This design was run with a modified .lib file in place of the original IHP SG13G2 PDK's. Gate delays, capacitances and power were changed (see the excerpt below), so these are not the results of the original IHP SG13G2. The PDK's .lef, .gds and wire RC files are unchanged.

==> src/rtl/tomasulo_pkg.sv <==
// Shared ROB parameters, opcode encodings and the entry record.
package tomasulo_pkg;

  localparam int DEPTH  = 8;
  localparam int TAG_W  = 3;
  localparam int DATA_W = 16;
  localparam int REG_W  = 4;
  localparam int FUNC_W = 4;

  typedef enum logic [FUNC_W-1:0] {
    ADD = 4'b0000,
    SUB = 4'b0001,
    MUL = 4'b0010,
    DIV = 4'b0011
  } func_e;

  typedef struct packed {
    logic              busy;
    logic              ready;
    logic [FUNC_W-1:0] func;
    logic [REG_W-1:0]  rd;
    logic [DATA_W-1:0] data;
  } rob_entry_t;

endpackage

==> src/rtl/rob_ptr.sv <==
// Circular-buffer pointer with an extra wrap bit; clr takes priority over inc.
module rob_ptr #(
  parameter int W = 3
) (
  input  logic         clk1,
  input  logic         rst_n,
  input  logic         inc,
  input  logic         clr,
  output logic [W:0]   ptr
);

  always_ff @(posedge clk1 or negedge rst_n) begin
    if (!rst_n) begin
      ptr <= '0;
    end else if (clr) begin
      ptr <= '0;
    end else if (inc) begin
      ptr <= ptr + 1'b1;
    end
  end

endmodule

==> src/rtl/rob_commit.sv <==
// Reorder buffer: allocate at tail, mark ready from the CDB, retire in order from head.
module rob_commit
  import tomasulo_pkg::*;
(
  input  logic              clk1,
  input  logic              rst_n,
  input  logic              alloc_valid,
  input  logic [FUNC_W-1:0] alloc_func,
  input  logic [REG_W-1:0]  alloc_rd,
  output logic              alloc_ready,
  output logic [TAG_W-1:0]  alloc_tag,
  input  logic              cdb_valid,
  input  logic [TAG_W-1:0]  cdb_tag,
  input  logic [DATA_W-1:0] cdb_data,
  input  logic              flush,
  output logic              commit_valid,
  output logic [REG_W-1:0]  commit_rd,
  output logic [DATA_W-1:0] commit_data,
  output logic [TAG_W-1:0]  commit_tag,
  output logic [FUNC_W-1:0] commit_func,
  output logic [TAG_W:0]    count,
  output logic              empty,
  output logic              full
);

  rob_entry_t         entries [DEPTH];
  logic [DEPTH-1:0]   busy_vec;
  logic [DEPTH-1:0]   ready_vec;
  logic [TAG_W:0]     head;
  logic [TAG_W:0]     tail;
  logic [TAG_W-1:0]   head_idx;
  logic [TAG_W-1:0]   tail_idx;
  logic               do_alloc;
  logic               do_commit;
  logic               cdb_hit;

  genvar gi;
  generate
    for (gi = 0; gi < DEPTH; gi++) begin : g_flags
      assign busy_vec[gi]  = entries[gi].busy;
      assign ready_vec[gi] = entries[gi].ready;
    end
  endgenerate

  assign head_idx = head[TAG_W-1:0];
  assign tail_idx = tail[TAG_W-1:0];

  assign empty       = (head == tail);
  assign full        = (head_idx == tail_idx) && (head[TAG_W] != tail[TAG_W]);
  assign count       = tail - head;
  assign alloc_ready = !full;
  assign alloc_tag   = tail_idx;

  // Flush squashes every same-edge action, so it gates all three.
  assign do_alloc  = alloc_valid && !full && !flush;
  assign do_commit = !empty && busy_vec[head_idx] && ready_vec[head_idx] && !flush;
  assign cdb_hit   = cdb_valid && busy_vec[cdb_tag] && !flush;

  rob_ptr #(.W(TAG_W)) u_head (
    .clk1  (clk1),
    .rst_n (rst_n),
    .inc   (do_commit),
    .clr   (flush),
    .ptr   (head)
  );

  rob_ptr #(.W(TAG_W)) u_tail (
    .clk1  (clk1),
    .rst_n (rst_n),
    .inc   (do_alloc),
    .clr   (flush),
    .ptr   (tail)
  );

  // Alloc and commit never target the same slot: that would need the ROB
  // to be both empty and full. Alloc beats a CDB aimed at the new slot.
  always_ff @(posedge clk1 or negedge rst_n) begin
    if (!rst_n) begin
      for (int i = 0; i < DEPTH; i++) begin
        entries[i] <= '0;
      end
    end else if (flush) begin
      for (int i = 0; i < DEPTH; i++) begin
        entries[i].busy  <= 1'b0;
        entries[i].ready <= 1'b0;
      end
    end else begin
      for (int i = 0; i < DEPTH; i++) begin
        if (do_alloc && (tail_idx == TAG_W'(i))) begin
          entries[i].busy  <= 1'b1;
          entries[i].ready <= 1'b0;
          entries[i].func  <= alloc_func;
          entries[i].rd    <= alloc_rd;
          entries[i].data  <= '0;
        end else if (cdb_hit && (cdb_tag == TAG_W'(i))) begin
          entries[i].ready <= 1'b1;
          entries[i].data  <= cdb_data;
        end
      end
      if (do_commit) begin
        entries[head_idx].busy <= 1'b0;
      end
    end
  end

  always_ff @(posedge clk1 or negedge rst_n) begin
    if (!rst_n) begin
      commit_valid <= 1'b0;
      commit_rd    <= '0;
      commit_data  <= '0;
      commit_tag   <= '0;
      commit_func  <= '0;
    end else if (do_commit) begin
      commit_valid <= 1'b1;
      commit_rd    <= entries[head_idx].rd;
      commit_data  <= entries[head_idx].data;
      commit_tag   <= head_idx;
      commit_func  <= entries[head_idx].func;
    end else begin
      commit_valid <= 1'b0;
    end
  end

endmodule

==> config.mk <==
export PLATFORM = ihp-sg13g2
export DESIGN_NAME = rob_commit
export DESIGN_NICKNAME = d
export VERILOG_FILES = /design/src/rtl/tomasulo_pkg.sv /design/src/rtl/rob_ptr.sv /design/src/rtl/rob_commit.sv
export SDC_FILE = /design/constraint.sdc
export NUM_CORES = 1
export LEC_CHECK = 0
export BUFFER_PORTS_ARGS = -buffer_cell sg13g2_buf_2
export CAP_MARGIN = 10
export CORE_AREA = 20 20 223 226
export CTS_BUF_LIST = sg13g2_buf_16
export DETAILED_ROUTE_END_ITERATION = 8
export DIE_AREA = 0 0 243 246
export LIB_FILES = /design/modified/sg13g2_stdcell_typ_1p20V_25C.lib
export PLACE_DENSITY = 0.78
export SYNTH_ARGS = -nofsm -noshare
export SYNTH_HDL_FRONTEND = slang
export SYNTH_SLANG_ARGS = --single-unit
==> constraint.sdc <==
create_clock -name clk1 -period 1.6 [get_ports clk1]
set_input_delay 0.16 -clock clk1 [delete_from_list [all_inputs] [get_ports clk1]]
set_output_delay 0.16 -clock clk1 [all_outputs]
set_load 0.05 [all_outputs]
==> ihp-sg13g2_excerpts/config.mk <==
# From ihp-sg13g2/config.mk (excerpt)
# The design's config.mk overrides what is set with ?=.
export DONT_USE_CELLS += \
sg13g2_lgcp_1 \
sg13g2_sighold \
sg13g2_slgcp_1 \
sg13g2_dfrbp_2
export IO_PLACER_V ?= Metal2
export IO_PLACER_H ?= Metal3
export MIN_ROUTING_LAYER    ?= Metal2
export MAX_ROUTING_LAYER    ?= Metal5
==> ihp-sg13g2_excerpts/tech.lef <==
# From ihp-sg13g2/lef/sg13g2_tech.lef (excerpt)
LAYER Metal1
  TYPE ROUTING ;
  DIRECTION HORIZONTAL ;
  PITCH 0.42 ;
  WIDTH 0.16 ;
END Metal1
LAYER Metal2
  TYPE ROUTING ;
  DIRECTION VERTICAL ;
  PITCH 0.48 ;
  WIDTH 0.20 ;
END Metal2
LAYER Metal3
  TYPE ROUTING ;
  DIRECTION HORIZONTAL ;
  PITCH 0.42 ;
  WIDTH 0.20 ;
END Metal3
LAYER Metal4
  TYPE ROUTING ;
  DIRECTION VERTICAL ;
  PITCH 0.48 ;
  WIDTH 0.20 ;
END Metal4
LAYER Metal5
  TYPE ROUTING ;
  DIRECTION HORIZONTAL ;
  PITCH 0.42 ;
  WIDTH 0.20 ;
END Metal5
# From ihp-sg13g2/lef/sg13g2_stdcell.lef (excerpt)
SITE CoreSite
  CLASS CORE ;
  SIZE 0.48 BY 3.78 ;
END CoreSite
==> ihp-sg13g2_excerpts/setRC.tcl <==
# From ihp-sg13g2/setRC.tcl (excerpt)
# kohm/um and pF/um, for estimates until the routed wires are extracted.
set_layer_rc -layer Metal2 -resistance 2.53519E-03 -capacitance 1.69121E-04
set_layer_rc -layer Metal3 -resistance 1.54329E-03 -capacitance 1.82832E-04
set_layer_rc -layer Metal4 -resistance 6.31424E-04 -capacitance 1.66454E-04
set_layer_rc -layer Metal5 -resistance 6.84051E-04 -capacitance 8.57431E-05
set_wire_rc -signal -resistance 2.07259E-03 -capacitance 1.73072E-04
set_wire_rc -clock -resistance 2.48603E-03 -capacitance 1.44812E-04
==> ihp-sg13g2_excerpts/modified/cells.lib <==
/* modified .lib: these are not the original PDK's values */
/* An excerpt, not the whole library; the values are the modified ones that the flow read. Cells:
   for some kinds of gate, the type with the most instances after synthesis of run 1. It also covers
   part of the worst setup path after synthesis of run 1. Some of that path's arcs have their delay
   table, with only the index points near the path's slews and loads. Where several tables fit an
   arc's edges, the slowest sets its delay; tables that set no delay on this path are left out. The
   other tables are samples, cut to their first index points. Other cells, attributes and tables are
   omitted. */
/* /design/modified/sg13g2_stdcell_typ_1p20V_25C.lib (modified) */
library (sg13g2_stdcell_typ_1p20V_25C) {
  delay_model : table_lookup;
  capacitive_load_unit (1,pf);
  leakage_power_unit : "1pW";
  time_unit : "1ns";
  voltage_unit : "1V";
  nom_voltage : 1.2;
  power_lut_template (POWER_7x7ds1) {
    variable_1 : input_transition_time;
    variable_2 : total_output_net_capacitance;
  }
  lu_table_template (TIMING_DELAY_7x7ds1) {
    variable_1 : input_net_transition;
    variable_2 : total_output_net_capacitance;
  }
  power_lut_template (passive_POWER_7x1ds1) {
    variable_1 : input_transition_time;
  }
  cell (sg13g2_a21oi_1) {
    area : 9.072;
    cell_leakage_power : 87.0025;
    pin (Y) {
      direction : "output";
      function : "!((A1*A2)+B1)";
      max_capacitance : 0.3;
      timing () {
        related_pin : "A2";
        timing_sense : negative_unate;
        timing_type : combinational;
        cell_fall (TIMING_DELAY_7x7ds1) {
          index_1 ("0.0186, 0.0966, 0.174, 0.3294");
          index_2 ("0.001, 0.0234, 0.039");
          values ( \
            "0.0673387, 0.212894, 0.31147", \
            "0.111689, 0.270398, 0.369791", \
            "0.140842, 0.320201, 0.423595", \
            "0.18139, 0.402336, 0.51774" \
          );
        }
      }
      timing () {
        related_pin : "B1";
        timing_sense : negative_unate;
        timing_type : combinational;
        when : "(A1 * !A2)";
        cell_rise (TIMING_DELAY_7x7ds1) {
          index_1 ("0.0186, 0.0966");
          index_2 ("0.001, 0.0234");
          values ( \
            "0.0681478, 0.273938", \
            "0.11007, 0.328203" \
          );
        }
      }
    }
    pin (A1) {
      direction : "input";
      capacitance : 0.00247141;
    }
    pin (A2) {
      direction : "input";
      capacitance : 0.00250058;
    }
    pin (B1) {
      direction : "input";
      capacitance : 0.0023602;
    }
  }
  cell (sg13g2_and2_1) {
    area : 9.072;
    cell_leakage_power : 74.3094;
    pin (X) {
      direction : "output";
      function : "(A*B)";
      max_capacitance : 0.3;
      timing () {
        related_pin : "A";
        timing_sense : positive_unate;
        timing_type : combinational;
        cell_rise (TIMING_DELAY_7x7ds1) {
          index_1 ("0.0186, 0.0966, 0.174");
          index_2 ("0.001, 0.0234, 0.039");
          values ( \
            "0.0616567, 0.125626, 0.16627", \
            "0.0915931, 0.156468, 0.197041", \
            "0.111238, 0.176881, 0.217665" \
          );
        }
      }
    }
    pin (A) {
      direction : "input";
      capacitance : 0.00261884;
    }
    pin (B) {
      direction : "input";
      capacitance : 0.0026122;
    }
  }
  cell (sg13g2_buf_2) {
    area : 9.072;
    cell_leakage_power : 190.622;
    pin (X) {
      direction : "output";
      function : "A";
      max_capacitance : 0.6;
    }
    pin (A) {
      direction : "input";
      capacitance : 0.00233114;
    }
  }
  cell (sg13g2_buf_8) {
    area : 23.5872;
    pin (X) {
      direction : "output";
      function : "A";
      max_capacitance : 2.4;
      timing () {
        related_pin : "A";
        timing_sense : positive_unate;
        timing_type : combinational;
        cell_fall (TIMING_DELAY_7x7ds1) {
          index_1 ("0.0186, 0.0966");
          index_2 ("0.001, 0.1872");
          values ( \
            "0.0806922, 0.164588", \
            "0.128253, 0.213697" \
          );
        }
      }
    }
    pin (A) {
      direction : "input";
      capacitance : 0.00762354;
    }
  }
  cell (sg13g2_dfrbpq_1) {
    area : 48.9888;
    cell_leakage_power : 250.153;
    pin (Q) {
      direction : "output";
      function : "IQ";
      max_capacitance : 0.3;
      timing () {
        related_pin : "CLK";
        timing_sense : non_unate;
        timing_type : rising_edge;
        cell_fall (TIMING_DELAY_7x7ds1) {
          index_1 ("0.0186, 0.0966");
          index_2 ("0.001, 0.0234");
          values ( \
            "0.175885, 0.238395", \
            "0.218759, 0.281412" \
          );
        }
      }
    }
    pin (CLK) {
      direction : "input";
      capacitance : 0.0025758;
      internal_power () {
        rise_power (passive_POWER_7x1ds1) {
          index_1 ("0.0186, 0.0966, 0.174");
          values ( \
            "0.00905838, 0.00874161, 0.00876326" \
          );
        }
      }
    }
    pin (D) {
      direction : "input";
      capacitance : 0.00132025;
    }
    pin (RESET_B) {
      direction : "input";
      capacitance : 0.00473059;
    }
    ff (IQ,IQN) {
      clear : "RESET_B'";
      clocked_on : "CLK";
      next_state : "D";
    }
  }
  cell (sg13g2_inv_1) {
    area : 5.4432;
    cell_leakage_power : 49.1425;
    pin (Y) {
      direction : "output";
      function : "!(A)";
      max_capacitance : 0.3;
      timing () {
        related_pin : "A";
        timing_sense : negative_unate;
        timing_type : combinational;
        cell_rise (TIMING_DELAY_7x7ds1) {
          index_1 ("0.0186, 0.0966, 0.174");
          index_2 ("0.001, 0.0234");
          values ( \
            "0.0193308, 0.0798031", \
            "0.0374434, 0.119736", \
            "0.0464917, 0.151368" \
          );
        }
      }
    }
    pin (A) {
      direction : "input";
      capacitance : 0.00266673;
    }
  }
  cell (sg13g2_mux2_1) {
    area : 18.144;
    cell_leakage_power : 209.388;
    pin (X) {
      direction : "output";
      function : "(!S*A0)+(S*A1)";
      max_capacitance : 0.3;
      timing () {
        related_pin : "A0";
        timing_sense : positive_unate;
        timing_type : combinational;
        cell_rise (TIMING_DELAY_7x7ds1) {
          index_1 ("0.0186, 0.0966");
          index_2 ("0.001, 0.0234, 0.039");
          values ( \
            "0.112756, 0.213546, 0.276899", \
            "0.163441, 0.264706, 0.328197" \
          );
        }
      }
      internal_power () {
        related_pin : "S";
        rise_power (POWER_7x7ds1) {
          index_1 ("0.0186, 0.0966, 0.174");
          index_2 ("0.001, 0.0234, 0.039");
          values ( \
            "0.00717065, 0.00747132, 0.00749305", \
            "0.00709849, 0.00738392, 0.00743005", \
            "0.00707384, 0.00730334, 0.007352" \
          );
        }
      }
    }
    pin (A0) {
      direction : "input";
      capacitance : 0.00239127;
    }
    pin (A1) {
      direction : "input";
      capacitance : 0.00248076;
    }
    pin (S) {
      direction : "input";
      capacitance : 0.00434327;
    }
  }
  cell (sg13g2_nand2_1) {
    area : 7.2576;
    cell_leakage_power : 58.4968;
    pin (Y) {
      direction : "output";
      function : "!(A*B)";
      max_capacitance : 0.3;
      timing () {
        related_pin : "A";
        timing_sense : negative_unate;
        timing_type : combinational;
        cell_rise (TIMING_DELAY_7x7ds1) {
          index_1 ("0.0186, 0.0966");
          index_2 ("0.001, 0.0234, 0.039");
          values ( \
            "0.0206734, 0.0790429, 0.118387", \
            "0.0397721, 0.117857, 0.158605" \
          );
        }
      }
    }
    pin (A) {
      direction : "input";
      capacitance : 0.00222217;
    }
    pin (B) {
      direction : "input";
      capacitance : 0.00229315;
    }
  }
  cell (sg13g2_nor2_1) {
    area : 7.2576;
    cell_leakage_power : 84.582;
    pin (Y) {
      direction : "output";
      function : "!(A+B)";
      max_capacitance : 0.3;
      internal_power () {
        related_pin : "B";
        rise_power (POWER_7x7ds1) {
          index_1 ("0.0186, 0.0966, 0.174");
          index_2 ("0.001, 0.0234, 0.039");
          values ( \
            "0.00201821, 0.00239569, 0.00239796", \
            "0.00194284, 0.00216684, 0.00219893", \
            "0.00208206, 0.00214686, 0.00216406" \
          );
        }
      }
    }
    pin (A) {
      direction : "input";
      capacitance : 0.00319271;
    }
    pin (B) {
      direction : "input";
      capacitance : 0.00306501;
    }
  }
  cell (sg13g2_nor2b_1) {
    area : 9.072;
    pin (Y) {
      direction : "output";
      function : "!(A+!B_N)";
      max_capacitance : 0.3;
      timing () {
        related_pin : "B_N";
        timing_sense : positive_unate;
        timing_type : combinational;
        cell_fall (TIMING_DELAY_7x7ds1) {
          index_1 ("0.0186, 0.0966");
          index_2 ("0.001, 0.0234");
          values ( \
            "0.0913395, 0.175024", \
            "0.143102, 0.228617" \
          );
        }
      }
    }
    pin (A) {
      direction : "input";
      capacitance : 0.00306965;
    }
    pin (B_N) {
      direction : "input";
      capacitance : 0.00237923;
    }
  }
  cell (sg13g2_o21ai_1) {
    area : 9.072;
    cell_leakage_power : 116.509;
    pin (Y) {
      direction : "output";
      function : "!((A1+A2)*B1)";
      max_capacitance : 0.3;
      timing () {
        related_pin : "A2";
        timing_sense : negative_unate;
        timing_type : combinational;
        cell_rise (TIMING_DELAY_7x7ds1) {
          index_1 ("0.0186, 0.0966, 0.174");
          index_2 ("0.001, 0.0234");
          values ( \
            "0.0754441, 0.27911", \
            "0.113388, 0.32507", \
            "0.140019, 0.369966" \
          );
        }
      }
    }
    pin (A1) {
      direction : "input";
      capacitance : 0.00252866;
    }
    pin (A2) {
      direction : "input";
      capacitance : 0.00250545;
    }
    pin (B1) {
      direction : "input";
      capacitance : 0.00240722;
    }
  }
  cell (sg13g2_or2_1) {
    area : 9.072;
    cell_leakage_power : 74.6817;
    pin (X) {
      direction : "output";
      function : "(A+B)";
      max_capacitance : 0.3;
      timing () {
        related_pin : "A";
        timing_sense : positive_unate;
        timing_type : combinational;
        cell_rise (TIMING_DELAY_7x7ds1) {
          index_1 ("0.0186, 0.0966, 0.174");
          index_2 ("0.001, 0.0234, 0.039");
          values ( \
            "0.0529847, 0.115001, 0.155828", \
            "0.0879186, 0.150426, 0.191303", \
            "0.110447, 0.173772, 0.21461" \
          );
        }
      }
    }
    pin (A) {
      direction : "input";
      capacitance : 0.00195031;
    }
    pin (B) {
      direction : "input";
      capacitance : 0.00181472;
    }
  }
  cell (sg13g2_xnor2_1) {
    area : 14.5152;
    cell_leakage_power : 149.971;
    pin (Y) {
      direction : "output";
      function : "!(A^B)";
      max_capacitance : 0.3;
      timing () {
        related_pin : "B";
        timing_sense : non_unate;
        timing_type : combinational;
        cell_rise (TIMING_DELAY_7x7ds1) {
          index_1 ("0.0966, 0.174");
          index_2 ("0.0234, 0.039, 0.0648, 0.108");
          values ( \
            "0.26163, 0.370909, 0.550886, 0.852215", \
            "0.303101, 0.413553, 0.593549, 0.894655" \
          );
        }
      }
    }
    pin (A) {
      direction : "input";
      capacitance : 0.00477852;
    }
    pin (B) {
      direction : "input";
      capacitance : 0.00432506;
    }
  }
}
# results with the modified .lib
Word-level counts from Yosys, hierarchy flattened:

Index checks and enable logic that the tools add are counted.

* muxes and demuxes: 106
* bitwise logic cells: 1
* $lt $le $gt $ge: 4
* equality and inequality tests: 17
* $add $sub $neg: 3
* reductions and logical operators: 32

Operator list (count)
* $mux W16: 24
* $bwmux W208: 1
* $mux W208: 1
* $mux W8: 16
* $bmux W26 S3: 1
* $demux W26 S3: 1
* $mux W24: 2
* $mux W1: 44
* $mux W26: 1
* $logic_and A1 B1 Y1: 25
* $eq A3 B3 Y1 const B: 8
* $mux W2: 8
* $mux W4: 4
* $eq A3 B2 Y1 const B: 4
* $bmux W1 S3: 3
* $add A4 B1 Y4 const B: 2
* $lt A3 B4 Y1 const B: 2
* $eq A3 B1 Y1 const B: 2
* $logic_not A3 Y1: 2
* $eq A4 B4 Y1: 1
* $ge A4 B4 Y1 const B: 1
* $lt A4 B1 Y1 const B: 1
* $not A3 Y4: 1
* $reduce_bool A2 Y1: 2
* 4 further kinds: 6

* logic and storage cells: 210
* output and inout bits: 38
* input bits: 32
* bits in registers: 244

Depth between registers and ports, before layout:

Gate-level depths: netlist of run 1.

* word-level depth: 11
* gate-level depth with buffers: 10
* depth with buffers taken out: 6

Cells and area by module:

Synthesis of run 1 repeated with hierarchy kept, for this count alone.

* cell total of the unflattened synthesis: 1110
* area total of the unflattened synthesis: 21896.5 um^2

By module, submodules not included
* rob_commit: times used 1, seq. area each 11561.4 um^2, area each 21276.0 um^2, cells each 1080
* rob_ptr: times used 2, seq. area each 196.0 um^2, area each 310.3 um^2, cells each 15

Worst setup path after synthesis of run 1:

No wires, ideal clock.

* path type: register to output
* start: reg u_head.ptr[0]
* end: out count[3]
* arrival: 1510 ps
* slack: -70 ps
* required time: 1440 ps
* buffers on the path: 3
* stages on the path, launching flop included: 9
* path through: dfrbpq_1 buf_8 buf_8 buf_8 nor2b_1 o21ai_1 a21oi_1 a21oi_1 xnor2_1

* longest elaborated chain between the ends: 1

Ends and longest elaborated chain
* start, declared: line rob_ptr.sv:9 `output logic [W:0] ptr`
* start signal, assigned: line rob_ptr.sv:18 `ptr <= ptr + 1'b1;`
* $sub A4 B4 Y4: line rob_commit.sv:50 `assign count = tail - head;`
* end, declared: line rob_commit.sv:21 `output logic [TAG_W:0] count,`

No other way between the ends.

Worst setup path after layout of run 1:

* start: reg u_head.ptr[1]
* end: out count[3]

Same word-level chain as after synthesis.

Use of the excerpt's cells after synthesis of run 1:

Instances and area
* dfrbpq_1: count 244, total area 11953.3 um^2
* nor2_1: count 219, total area 1589.4 um^2
* mux2_1: count 145, total area 2630.9 um^2
* a21oi_1: count 122, total area 1106.8 um^2
* nand2_1: count 75, total area 544.3 um^2
* o21ai_1: count 37, total area 335.7 um^2
* buf_2: count 32, total area 290.3 um^2
* inv_1: count 30, total area 163.3 um^2
* buf_8: count 25, total area 589.7 um^2
* nor2b_1: count 18, total area 163.3 um^2
* and2_1: count 17, total area 154.2 um^2
* or2_1: count 13, total area 117.9 um^2
* xnor2_1: count 9, total area 130.6 um^2
* types not in the excerpt (23): count 180, total area 2535.4 um^2
* all cells: count 1166, total area 22305.1 um^2

Cell delays on the worst setup path before layout of run 1:

No wires, ideal clock.

* path type: register to output
* clock arrival at the launching flip-flop: 0.0000 ns

Arc by arc
* dfrbpq_1: pins CLK -> Q, edges rise -> fall, input transition 0.0000 ns, load 0.0075 pF, cell delay 0.1838 ns
* buf_8: pins A -> X, edges fall -> fall, input transition 0.0378 ns, load 0.0202 pF, cell delay 0.1010 ns
* buf_8: pins A -> X, edges fall -> fall, input transition 0.0305 ns, load 0.0294 pF, cell delay 0.1008 ns
* buf_8: pins A -> X, edges fall -> fall, input transition 0.0345 ns, load 0.0345 pF, cell delay 0.1055 ns
* nor2b_1: pins B_N -> Y, edges fall -> fall, input transition 0.0370 ns, load 0.0093 pF, cell delay 0.1348 ns
* o21ai_1: pins A2 -> Y, edges fall -> rise, input transition 0.0664 ns, load 0.0073 pF, cell delay 0.1574 ns
* a21oi_1: pins A2 -> Y, edges rise -> fall, input transition 0.1459 ns, load 0.0023 pF, cell delay 0.1402 ns
* a21oi_1: pins B1 -> Y, edges fall -> rise, input transition 0.0759 ns, load 0.0043 pF, cell delay 0.1310 ns
* xnor2_1: pins B -> Y, edges rise -> rise, input transition 0.1104 ns, load 0.0500 pF, cell delay 0.4552 ns

* arrival: 1.5098 ns
* required time: 1.4400 ns
* slack: -0.0698 ns

# results with the modified .lib
==> metrics.yaml, run 1 <==
core-area_mm2: 0.0406
critPathMaxStageDelay_ns: 0.22
htreeDepth: 3
r2r-start: "u_head.ptr[1]$_DFFE_PN0P_"
min_path_type: "in2reg"
p_leak_nw: 853
cp.arrival_ns: 1.59
synth-seq-cells: 244
clkLatencyLatePin_ns: 0.33
ant_nets: 0
crit_top_cell: "a21oi_2"
synth_nets: 1198
hpwl_um: 35300
final_common_cell: "dfrbpq_1"
endpoint_kind: "output port"
cp.required_ns: 1.44
die_x_um: 243
die_y_um: 246
synthMuxAreaShare_pct: 14.9
drv_slew: 0
portBuffers: 69
reg2reg_slack_ns: -0.14
num_vias: 9916
worst_pin_slew_ns: 0.320
yosys.area_share.simple_pct: 14.7
synth_top_area_share_pct: 53.6
netlist_instances: 1166
yosys.area.top_type: "dfrbpq_1"
row_count: 53
yosysWarnings: 1
grt_pass1_wl_um: 73600
drv_fanout: 0
syn_area_per_cell_um2: 19.1
reg2reg_depth: 9
violations: "negative setup slack"
post_drt_wl_per_cell_um: 35.0
antenna_found_initial: 0
fin_nets: 1462
critPathKind: "reg2out"
setup_viol: 137
grt_pass1_vias: 9832
layout_setup_ws_ns: -0.155
initial_core_util_pct: 55.0
cts-root-buf: "buf_16"
startpoint_type: "flop"
wl_um: 50100
clockBufferDepth: 3
clkSinkCount: 244
grt_use_total_pct: 10.6
p_per_area_mw_per_mm2: 427
ys_top_cells_by_area: "dfrbpq_1 54%, mux2_1 12%, nor2_1 7.1%, a21oi_1 5.0%, mux4_1 3.1%"
grt_remaining_overflow: 0
cts_tree: "done"
io_pins: 70
skew_ns: 0.00632
period_share_pct: 110
fin_setup_tns_ns: -7.04
die_area_mm2: 0.0598
worstSetupEndpoint: "count[3]"
ctsHoldBuffers: 0
min_period_ns: 1.75
syn2layout_area_growth_pct: 23.2
seq_area_frac_synth_pct: 53.6
layout_common_cells: "240 x dfrbpq_1, 216 x nor2_1, 145 x mux2_1"
via_per_inst: 6.93
timing.final.hold_violations: 0
slew_headroom_pct: 87.2
max_cap_violations: 0
num_tap_cells: 0
first_pass_iters: 5
synth_comb_area_leader: "multiplexers"
synth-xor-area-share_pct: 0.781
crit_start: "u_head.ptr[1]$_DFFE_PN0P_"
cts_buffers: 40
reg2reg_to: "commit_func[1]$_DFFE_PN0P_"
first_iter_violations: 705
power_w: 0.0117
gp_congestion: 0.473
cp_slowest_cell: "dfrbpq_2"
path_clk_slew_ns: 0.03
grt_max_degree: 9
syn_area_mm2: 0.0223
peakVddDrop_uv: 14400
drive_gt1_share_pct: 20.5
synth_compound_area_share_pct: 8.55
antenna_cells: 0
status: "finished, violations left"
route.detailed.drc: 0
fmax_mhz: 570
crit_path_cell_trace: "buf_1, buf_2, o21ai_1, a21oi_2, a21oi_2, xnor2_1, buf_8"
cp_max_fo: 3
rsz0062_at_grt: "yes"
ys_types: 36
==> flip-flops by register name, indices dropped and copies added (netlist names) <==
| register | flops |
|---|---|
| entries | 200 |
| commit_data | 16 |
| busy_vec | 8 |
| commit_func | 4 |
| commit_rd | 4 |
| u_head.ptr | 4 |
| u_tail.ptr | 4 |
| commit_tag | 3 |
| commit_valid | 1 |
==> area by class of cell <==
| type | instances | area [µm²] |
|---|---|---|
| flip-flops and latches | 244 | 12000 |
| inverters | 32 | 205 |
| repair buffers | 329 | 4690 |
| clock buffers | 41 | 1860 |
| multi-input cells | 783 | 8770 |
| fillers | 1675 | 13100 |
| clock inverters | 1 | 10.9 |
==> cells in the mapped netlist, drive strengths merged <==
master and count:
a21o 3, a21oi 123, a221oi 6, a22oi 30, and2 17, and3 4
and4 6, buf 107, dfrbpq 244, inv 32, mux2 145, mux4 18
nand2 75, nand2b 1, nand3 27, nand3b 2, nand4 9, nor2 223
nor2b 19, nor3 11, nor4 2, o21ai 37, or2 13, xnor2 9
xor2 3
==> through the flow <==
stage / instance area [µm²] / util [%] / cells / setup slack (ns) / hold WS (ns)
detailed placement: 24700 / 60.8 / 1366 / -0.118 / 0.329
floorplan: 22300 / - / 1166 / -0.0698 / 0.269
global route: 27500 / 67.7 / 1430 / -0.289 / 0.00844
global placement: 24700 / 60.8 / 1366 / -0.0240 / 0.325
finish: 27500 / 67.7 / 1430 / -0.155 / 0.0449
CTS: 26900 / 66.3 / 1420 / -0.124 / 0.00698
==> logic make-up (layout without fill, tap and decap cells) <==
group                  Yosys count  in the layout
buffers and inverters          139            403
multiplexers                   163            163
flip-flops                     244            244
AND/OR/NAND/NOR                409            409
XOR/XNOR                        12             12
AO/OA/AOI/OAI                  199            199
==> worst max-delay path, delay by kind of cell, from the launching register on <==
family | cells | cell delay (ns)
AO/OA/AOI/OAI | 3 | 0.48
XOR/XNOR | 1 | 0.17
buffers and inverters | 3 | 0.38
flip-flops | 1 | 0.22
==> worst min path at each step <==
stage | start | endpoint | slack, ns | cells after the start
2_1_floorplan | rst_n | busy_vec[0]$_DFF_PN0_ | 0.27 | 0
3_3_place_gp | entries[9]$_DFFE_PN0N_ | entries[9]$_DFFE_PN0N_ | 0.33 | 2
3_5_place_dp | entries[7]$_DFFE_PN0N_ | entries[7]$_DFFE_PN0N_ | 0.33 | 2
4_1_cts | cdb_data[11] | entries[11]$_DFFE_PN0N_ | 0.007 | 3
5_1_grt | cdb_data[5] | entries[5]$_DFFE_PN0N_ | 0.008 | 3
6_report | cdb_data[11] | entries[11]$_DFFE_PN0N_ | 0.04 | 3
==> layer usage <==
layer | GRT usage, % | routed length, µm
Metal2 | 26.8 | 25500
Metal3 | 16.3 | 21200
Metal4 | 0.350 | 3260
Metal5 | 0 | 188
==> report_power, final <==
| group | internal (W) | total, W | switching [W] |
|---|---|---|---|
| clock network | 0.00201 | 0.00374 | 0.00173 |
| logic | 0.000313 | 0.000771 | 0.000457 |
| registers | 0.00711 | 0.00723 | 0.000126 |
| total | 0.00943 | 0.0117 | 0.00231 |
==> timing repair <==
item	in CTS	in global routing
setup buffers	12	11
setup endpoints to repair	96	192
pin swaps	13	21
gates resized for setup	40	65
No activity file was read; power rests on OpenSTA's default activity.
==> run 2: changes to the inputs <==
- ABC_AREA: not set -> 1
- CORE_AREA: 20 20 223 226 -> 20 20 236 239
- CTS_BUF_LIST: sg13g2_buf_16 -> sg13g2_buf_8 sg13g2_buf_16
- DIE_AREA: 0 0 243 246 -> 0 0 256 259
- PLACE_DENSITY: 0.78 -> 0.74
- clock period: 1.6 -> 2 ns (I/O delays scaled with it)
# results with the modified .lib
==> run 2 against run 1 <==
The flow now finishes without violations. Register-to-register slack improved by 0.33 ns. Synthesized area rose by 14%. Core utilization fell by 9.0 points. Routed wire length rose by 1.4%. Worst hold slack improved by 0.047 ns. Non-clock buffer count fell by 74. Power fell by 14%. Critical path type is now reg2reg. Highest routed layer unchanged.
==> metrics.yaml, run 2 <==
timing.final.hold_violations: 0
die_x_um: 256
seq_area_frac_synth_pct: 47.1
ff_latch_area_mm2: 0.0120
core-area_mm2: 0.0464
cts_tree: "done"
drive_gt1_share_pct: 11.7
row_count: 57
synth_top_area_share_pct: 47.1
peakVddDrop_uv: 15400
route.detailed.drc: 0
p_per_area_mw_per_mm2: 370
fin_setup_tns_ns: 0
path_buf_inv: 4
worst_pin_slew_ns: 0.439
num_tap_cells: 0
die_area_mm2: 0.0663
clkSinkCount: 244
syn_area_per_cell_um2: 13.9
ys_types: 21
die_y_um: 259
ys.flop_type: "dfrbpq_1"
max_cap_violations: 0
yosys.area.top_type: "dfrbpq_1"
setup_viol: 0
hpwl_um: 39300
cp.required_ns: 2.23
dp_worst_setup_slack_ns: 0.284
drv_fanout: 0
initial_core_util_pct: 54.6
grt_pass1_wl_um: 79200
netlist_instances: 1829
drv_slew: 0
portBuffers: 69
synth_most_common_cell: "nand2_1"
critPathMaxStageDelay_ns: 0.27
rsz0062_at_grt: "no"
route.metal4.wl_um: 1460
synth_nets: 1861
htreeDepth: 3
grt_max_degree: 9
cp_max_fo: 8
ys_top_cells_by_area: "dfrbpq_1 47%, nand2_1 17%, nand2b_1 6.7%, nand3_1 6.1%, inv_1 5.9%"
period_share_pct: 90.6
cp_slowest_cell: "dfrbpq_1"
crit_path_cell_trace: "buf_1, buf_1, buf_1, buf_1, nand2b_1, nand3_1, nand3_1, nand3b_1, nand2_1, o21ai_1"
cp.arrival_ns: 2.04
postLayoutCoreUtil_pct: 58.8
syn2layout_area_growth_pct: 7.58
clockBufferDepth: 3
syn_area_mm2: 0.0254
ctsHoldBuffers: 1
num_vias: 11477
synth-seq-cells: 244
io_pins: 70
grt_use_total_pct: 10.2
wl_metal3_um: 25700
ant_nets: 0
gp_congestion: 0.503
endpoint_kind: "flop"
cts_setup_buffers: 0
layout_common_cells: "589 x nand2_1, 276 x inv_1, 244 x dfrbpq_1"
largest_reg_flops: 200
via_per_inst: 5.73
status: "complete, no violations"
min_path_type: "in2reg"
use_metal4_pct: 0.0934
critPathKind: "reg2reg"
cts-root-buf: "buf_8"
cts_resized: 0
grt_pass1_vias: 11745
busiest_layer: "Metal2"
layout_setup_ws_ns: 0.188
path_clk_slew_ns: 0.03
final_common_cell: "nand2_1"
fin_nets: 2035
antenna_found_initial: 0
multiInputGateArea_mm2: 0.00965
top_register: "entries"
metal2Wirelength_um: 23600
path_delay_family: "buffers and inverters"
min_period_ns: 1.81
use_metal2_pct: 22.6
first_pass_iters: 4
fmax_mhz: 552
yosysWarnings: 1
cts_buffers: 40
antenna_cells: 0
startpoint_type: "flop"
clkLatencyLatePin_ns: 0.39
hold_slack_ns: 0.0916
crit_top_cell: "buf_1"
fillers: 2533
synth_commonest_cells: "589 x nand2_1, 276 x inv_1, 244 x dfrbpq_1"
grtUsagemetal3_pct: 18.4
grt_remaining_overflow: 0
slew_headroom_pct: 82.5
skew_ns: 0.0121
power_w: 0.0101
wl_um: 50700
post_drt_wl_per_cell_um: 25.3
first_iter_violations: 590
p_leak_nw: 1010
## run 2: cell types whose count changed after synthesis, sizes merged, moves of 19 or more
cell / delta
a21oi: -122
a22oi: -30
inv: +274
mux2: -145
nand2: +578
nand2b: +187
nand3: +144
nand4: +32
nor2: -222
nor2b: -19
o21ai: +56
## run 2: per-stage QoR
step | cells | area, µm²
2_1_floorplan | 1829 | 25400
3_3_place_gp | 1960 | 25600
3_5_place_dp | 1960 | 25600
4_1_cts | 2003 | 27300
5_1_grt | 2003 | 27300
6_report | 2003 | 27300
## run 2: cell families after synthesis
| logic type | share of synthesized area, % |
|---|---|
| XOR/XNOR | 0.286 |
| buffers and inverters | 14.8 |
| AND/OR/NAND/NOR | 34.4 |
| flip-flops | 47.1 |
| AO/OA/AOI/OAI | 3.36 |
## run 2: layout make-up
type,count,share of cell area [%]
Clock inverter,1,0.0399
Inverter,306,6.64
Multi-Input combinational cell,1156,35.4
Timing Repair Buffer,255,8.05
Sequential cell,244,43.8
Clock buffer,41,6.10
## run 2: report_power, final
part           internal, W  switching, W
registers          0.00608      0.000199
clock network      0.00143       0.00135
logic             0.000363      0.000680
## run 2: path summary, 6_finish.rpt
kind	from	endpoint	slack [ns]	cells after the start
max in group asynchronous	rst_n	entries[21]$_DFFE_PN0N_	0.95	4
setup reg to reg	u_head.ptr[0]$_DFFE_PN0P_	commit_rd[2]$_DFFE_PN0P_	0.19	10
min in group asynchronous	rst_n	u_tail.ptr[3]$_DFFE_PN0P_	0.24	1
hold / removal	alloc_func[0]	entries[72]$_DFFE_PN0N_	0.09	3
setup / recovery	u_head.ptr[0]$_DFFE_PN0P_	commit_rd[2]$_DFFE_PN0P_	0.19	10
hold reg to reg	entries[151]$_DFFE_PN0N_	entries[151]$_DFFE_PN0N_	0.31	2
## run 2: tightest hold or removal path, cell delays in order
cell,delay (ns)
buf_2,0.14
nand2_1,0.05
nand2_1,0.03
## run 2: layer usage
metal   vias to the layer above  share of wire, %
Metal4                        2               2.9
Metal5                        -            0.0099
Metal1                     6063                 -
Metal2                     5161                46
Metal3                      251                51
==> run 3: changes to the inputs <==
- CORE_AREA: 20 20 236 239 -> 20 20 278 204
- DIE_AREA: 0 0 256 259 -> 0 0 298 224
- TNS_END_PERCENT: not set -> 50
# results with the modified .lib
==> run 3 against run 2 <==
Cell count is 0.35% higher. Clock power grew 2%. Maximum frequency down 3.1%. Largest cell class unchanged. Register-to-register slack lost 0.06 ns. Die area grew 0.68%. Power rose by 0.77%. Clock-buffer cell count did not move. Worst setup slack worse by 0.059 ns.
==> metrics.yaml, run 3 (synthesis gave the netlist of run 2 again) <==
htreeDepth: 3
num_vias: 11729
fin_setup_tns_ns: 0
antenna_found_initial: 0
fin_nets: 2042
drv_fanout: 0
endpoint_kind: "flop"
grt_pass1_wl_um: 86400
fmax_mhz: 534
num_tap_cells: 0
via_per_inst: 5.84
clkSinkCount: 244
route.metal4.wl_um: 1900
cp.required_ns: 2.25
top_register: "entries"
setup_viol: 0
wl_um: 56400
final_common_cell: "nand2_1"
antenna_cells: 0
grt_pass1_vias: 12183
post_drt_wl_per_cell_um: 28.1
cts-root-buf: "buf_8"
slew_headroom_pct: 81.4
first_pass_iters: 4
ctsHoldBuffers: 1
crit_path_cell_trace: "inv_8, nand2_1, nand2_2, nand3_1, inv_1, nand2_2, nand3_1, inv_2, nand3_1, buf_8, buf_8, inv_4, nand2_1, nand2_2"
core-area_mm2: 0.0458
route.detailed.drc: 0
gp_congestion: 0.512
syn2layout_area_growth_pct: 7.68
clockBufferDepth: 3
clkLatencyLatePin_ns: 0.39
cp.arrival_ns: 2.12
grt_max_degree: 9
io_pins: 70
portBuffers: 69
power_w: 0.0102
cp_slowest_cell: "nand3_1"
skew_ns: 0.0137
p_per_area_mw_per_mm2: 373
min_period_ns: 1.87
critPathMaxStageDelay_ns: 0.39
largest_reg_flops: 200
hpwl_um: 43200
wl_metal3_um: 30000
cts_tree: "done"
max_cap_violations: 0
grt_remaining_overflow: 0
die_area_mm2: 0.0668
min_path_type: "in2reg"
path_clk_slew_ns: 0.03
cts_setup_buffers: 0
startpoint_type: "flop"
worst_pin_slew_ns: 0.466
cp_max_fo: 8
layout_common_cells: "589 x nand2_1, 276 x inv_1, 244 x dfrbpq_1"
status: "complete, no violations"
p_leak_nw: 970
grt_use_total_pct: 11.1
critPathKind: "reg2reg"
drive_gt1_share_pct: 11.4
period_share_pct: 93.5
drv_slew: 0
metal2Wirelength_um: 24200
initial_core_util_pct: 55.4
peakVddDrop_uv: 21100
cts_resized: 0
rsz0062_at_grt: "no"
ant_nets: 0
die_x_um: 298
die_y_um: 224
first_iter_violations: 576
row_count: 47
cts_buffers: 40
timing.final.hold_violations: 0
run 3: layout make-up:
cell class / count / area [µm²]
fillers: 2547 / 18500
flip-flops and latches: 244 / 12000
multi-input cells: 1156 / 9650
repair buffers: 262 / 2220
inverters: 306 / 1810
clock buffers: 41 / 1660
clock inverters: 1 / 10.9
run 3: where the power goes:
part / total, W / internal, W / switching, W
sequential: 0.00628 / 0.00608 / 0.000202
clock: 0.00283 / 0.00143 / 0.00140
combinational: 0.00107 / 0.000360 / 0.000714
run 3: final timing paths:
check	start	end	slack, ns	cells past startpoint
min reg2reg	entries[95]$_DFFE_PN0N_	entries[95]$_DFFE_PN0N_	0.30	2
max in group asynchronous	rst_n	entries[56]$_DFFE_PN0N_	0.99	4
min	alloc_func[2]	entries[100]$_DFFE_PN0N_	0.08	3
max reg2reg	u_head.ptr[1]$_DFFE_PN0P_	entries[177]$_DFFE_PN0N_	0.13	14
max	u_head.ptr[1]$_DFFE_PN0P_	entries[177]$_DFFE_PN0N_	0.13	14
min in group asynchronous	rst_n	entries[95]$_DFFE_PN0N_	0.34	2
run 3: critical path: cells and delay by family, from the launching register on:
kind	cells	cell delay [ns]
buffers and inverters	6	0.59
DFF	1	0.36
and+or+nand+nor	8	0.77
run 3: stage by stage:
| stage | utilization, % | hold slack (ns) | instance area (µm²) | std cells | worst slack, ns |
|---|---|---|---|---|---|
| 2_1_floorplan | - | 0.274 | 25400 | 1829 | 0.538 |
| 3_3_place_gp | 55.9 | 0.292 | 25600 | 1967 | 0.270 |
| 3_5_place_dp | 55.9 | 0.294 | 25600 | 1967 | 0.271 |
| 4_1_cts | 59.6 | 0.0538 | 27300 | 2010 | 0.213 |
| 5_1_grt | 59.6 | 0.0500 | 27300 | 2010 | 0.0821 |
| 6_report | 59.6 | 0.0814 | 27300 | 2010 | 0.129 |
run 3: per-layer routing:
metal / track usage (%) / part of all wire, % / vias up
Metal2: 22.3 / 43 / 5354
Metal5: 0.0868 / 0.44 / -
Metal4: 0.363 / 3.4 / 16
Metal3: 21.5 / 53 / 295
Metal1: - / - / 6064
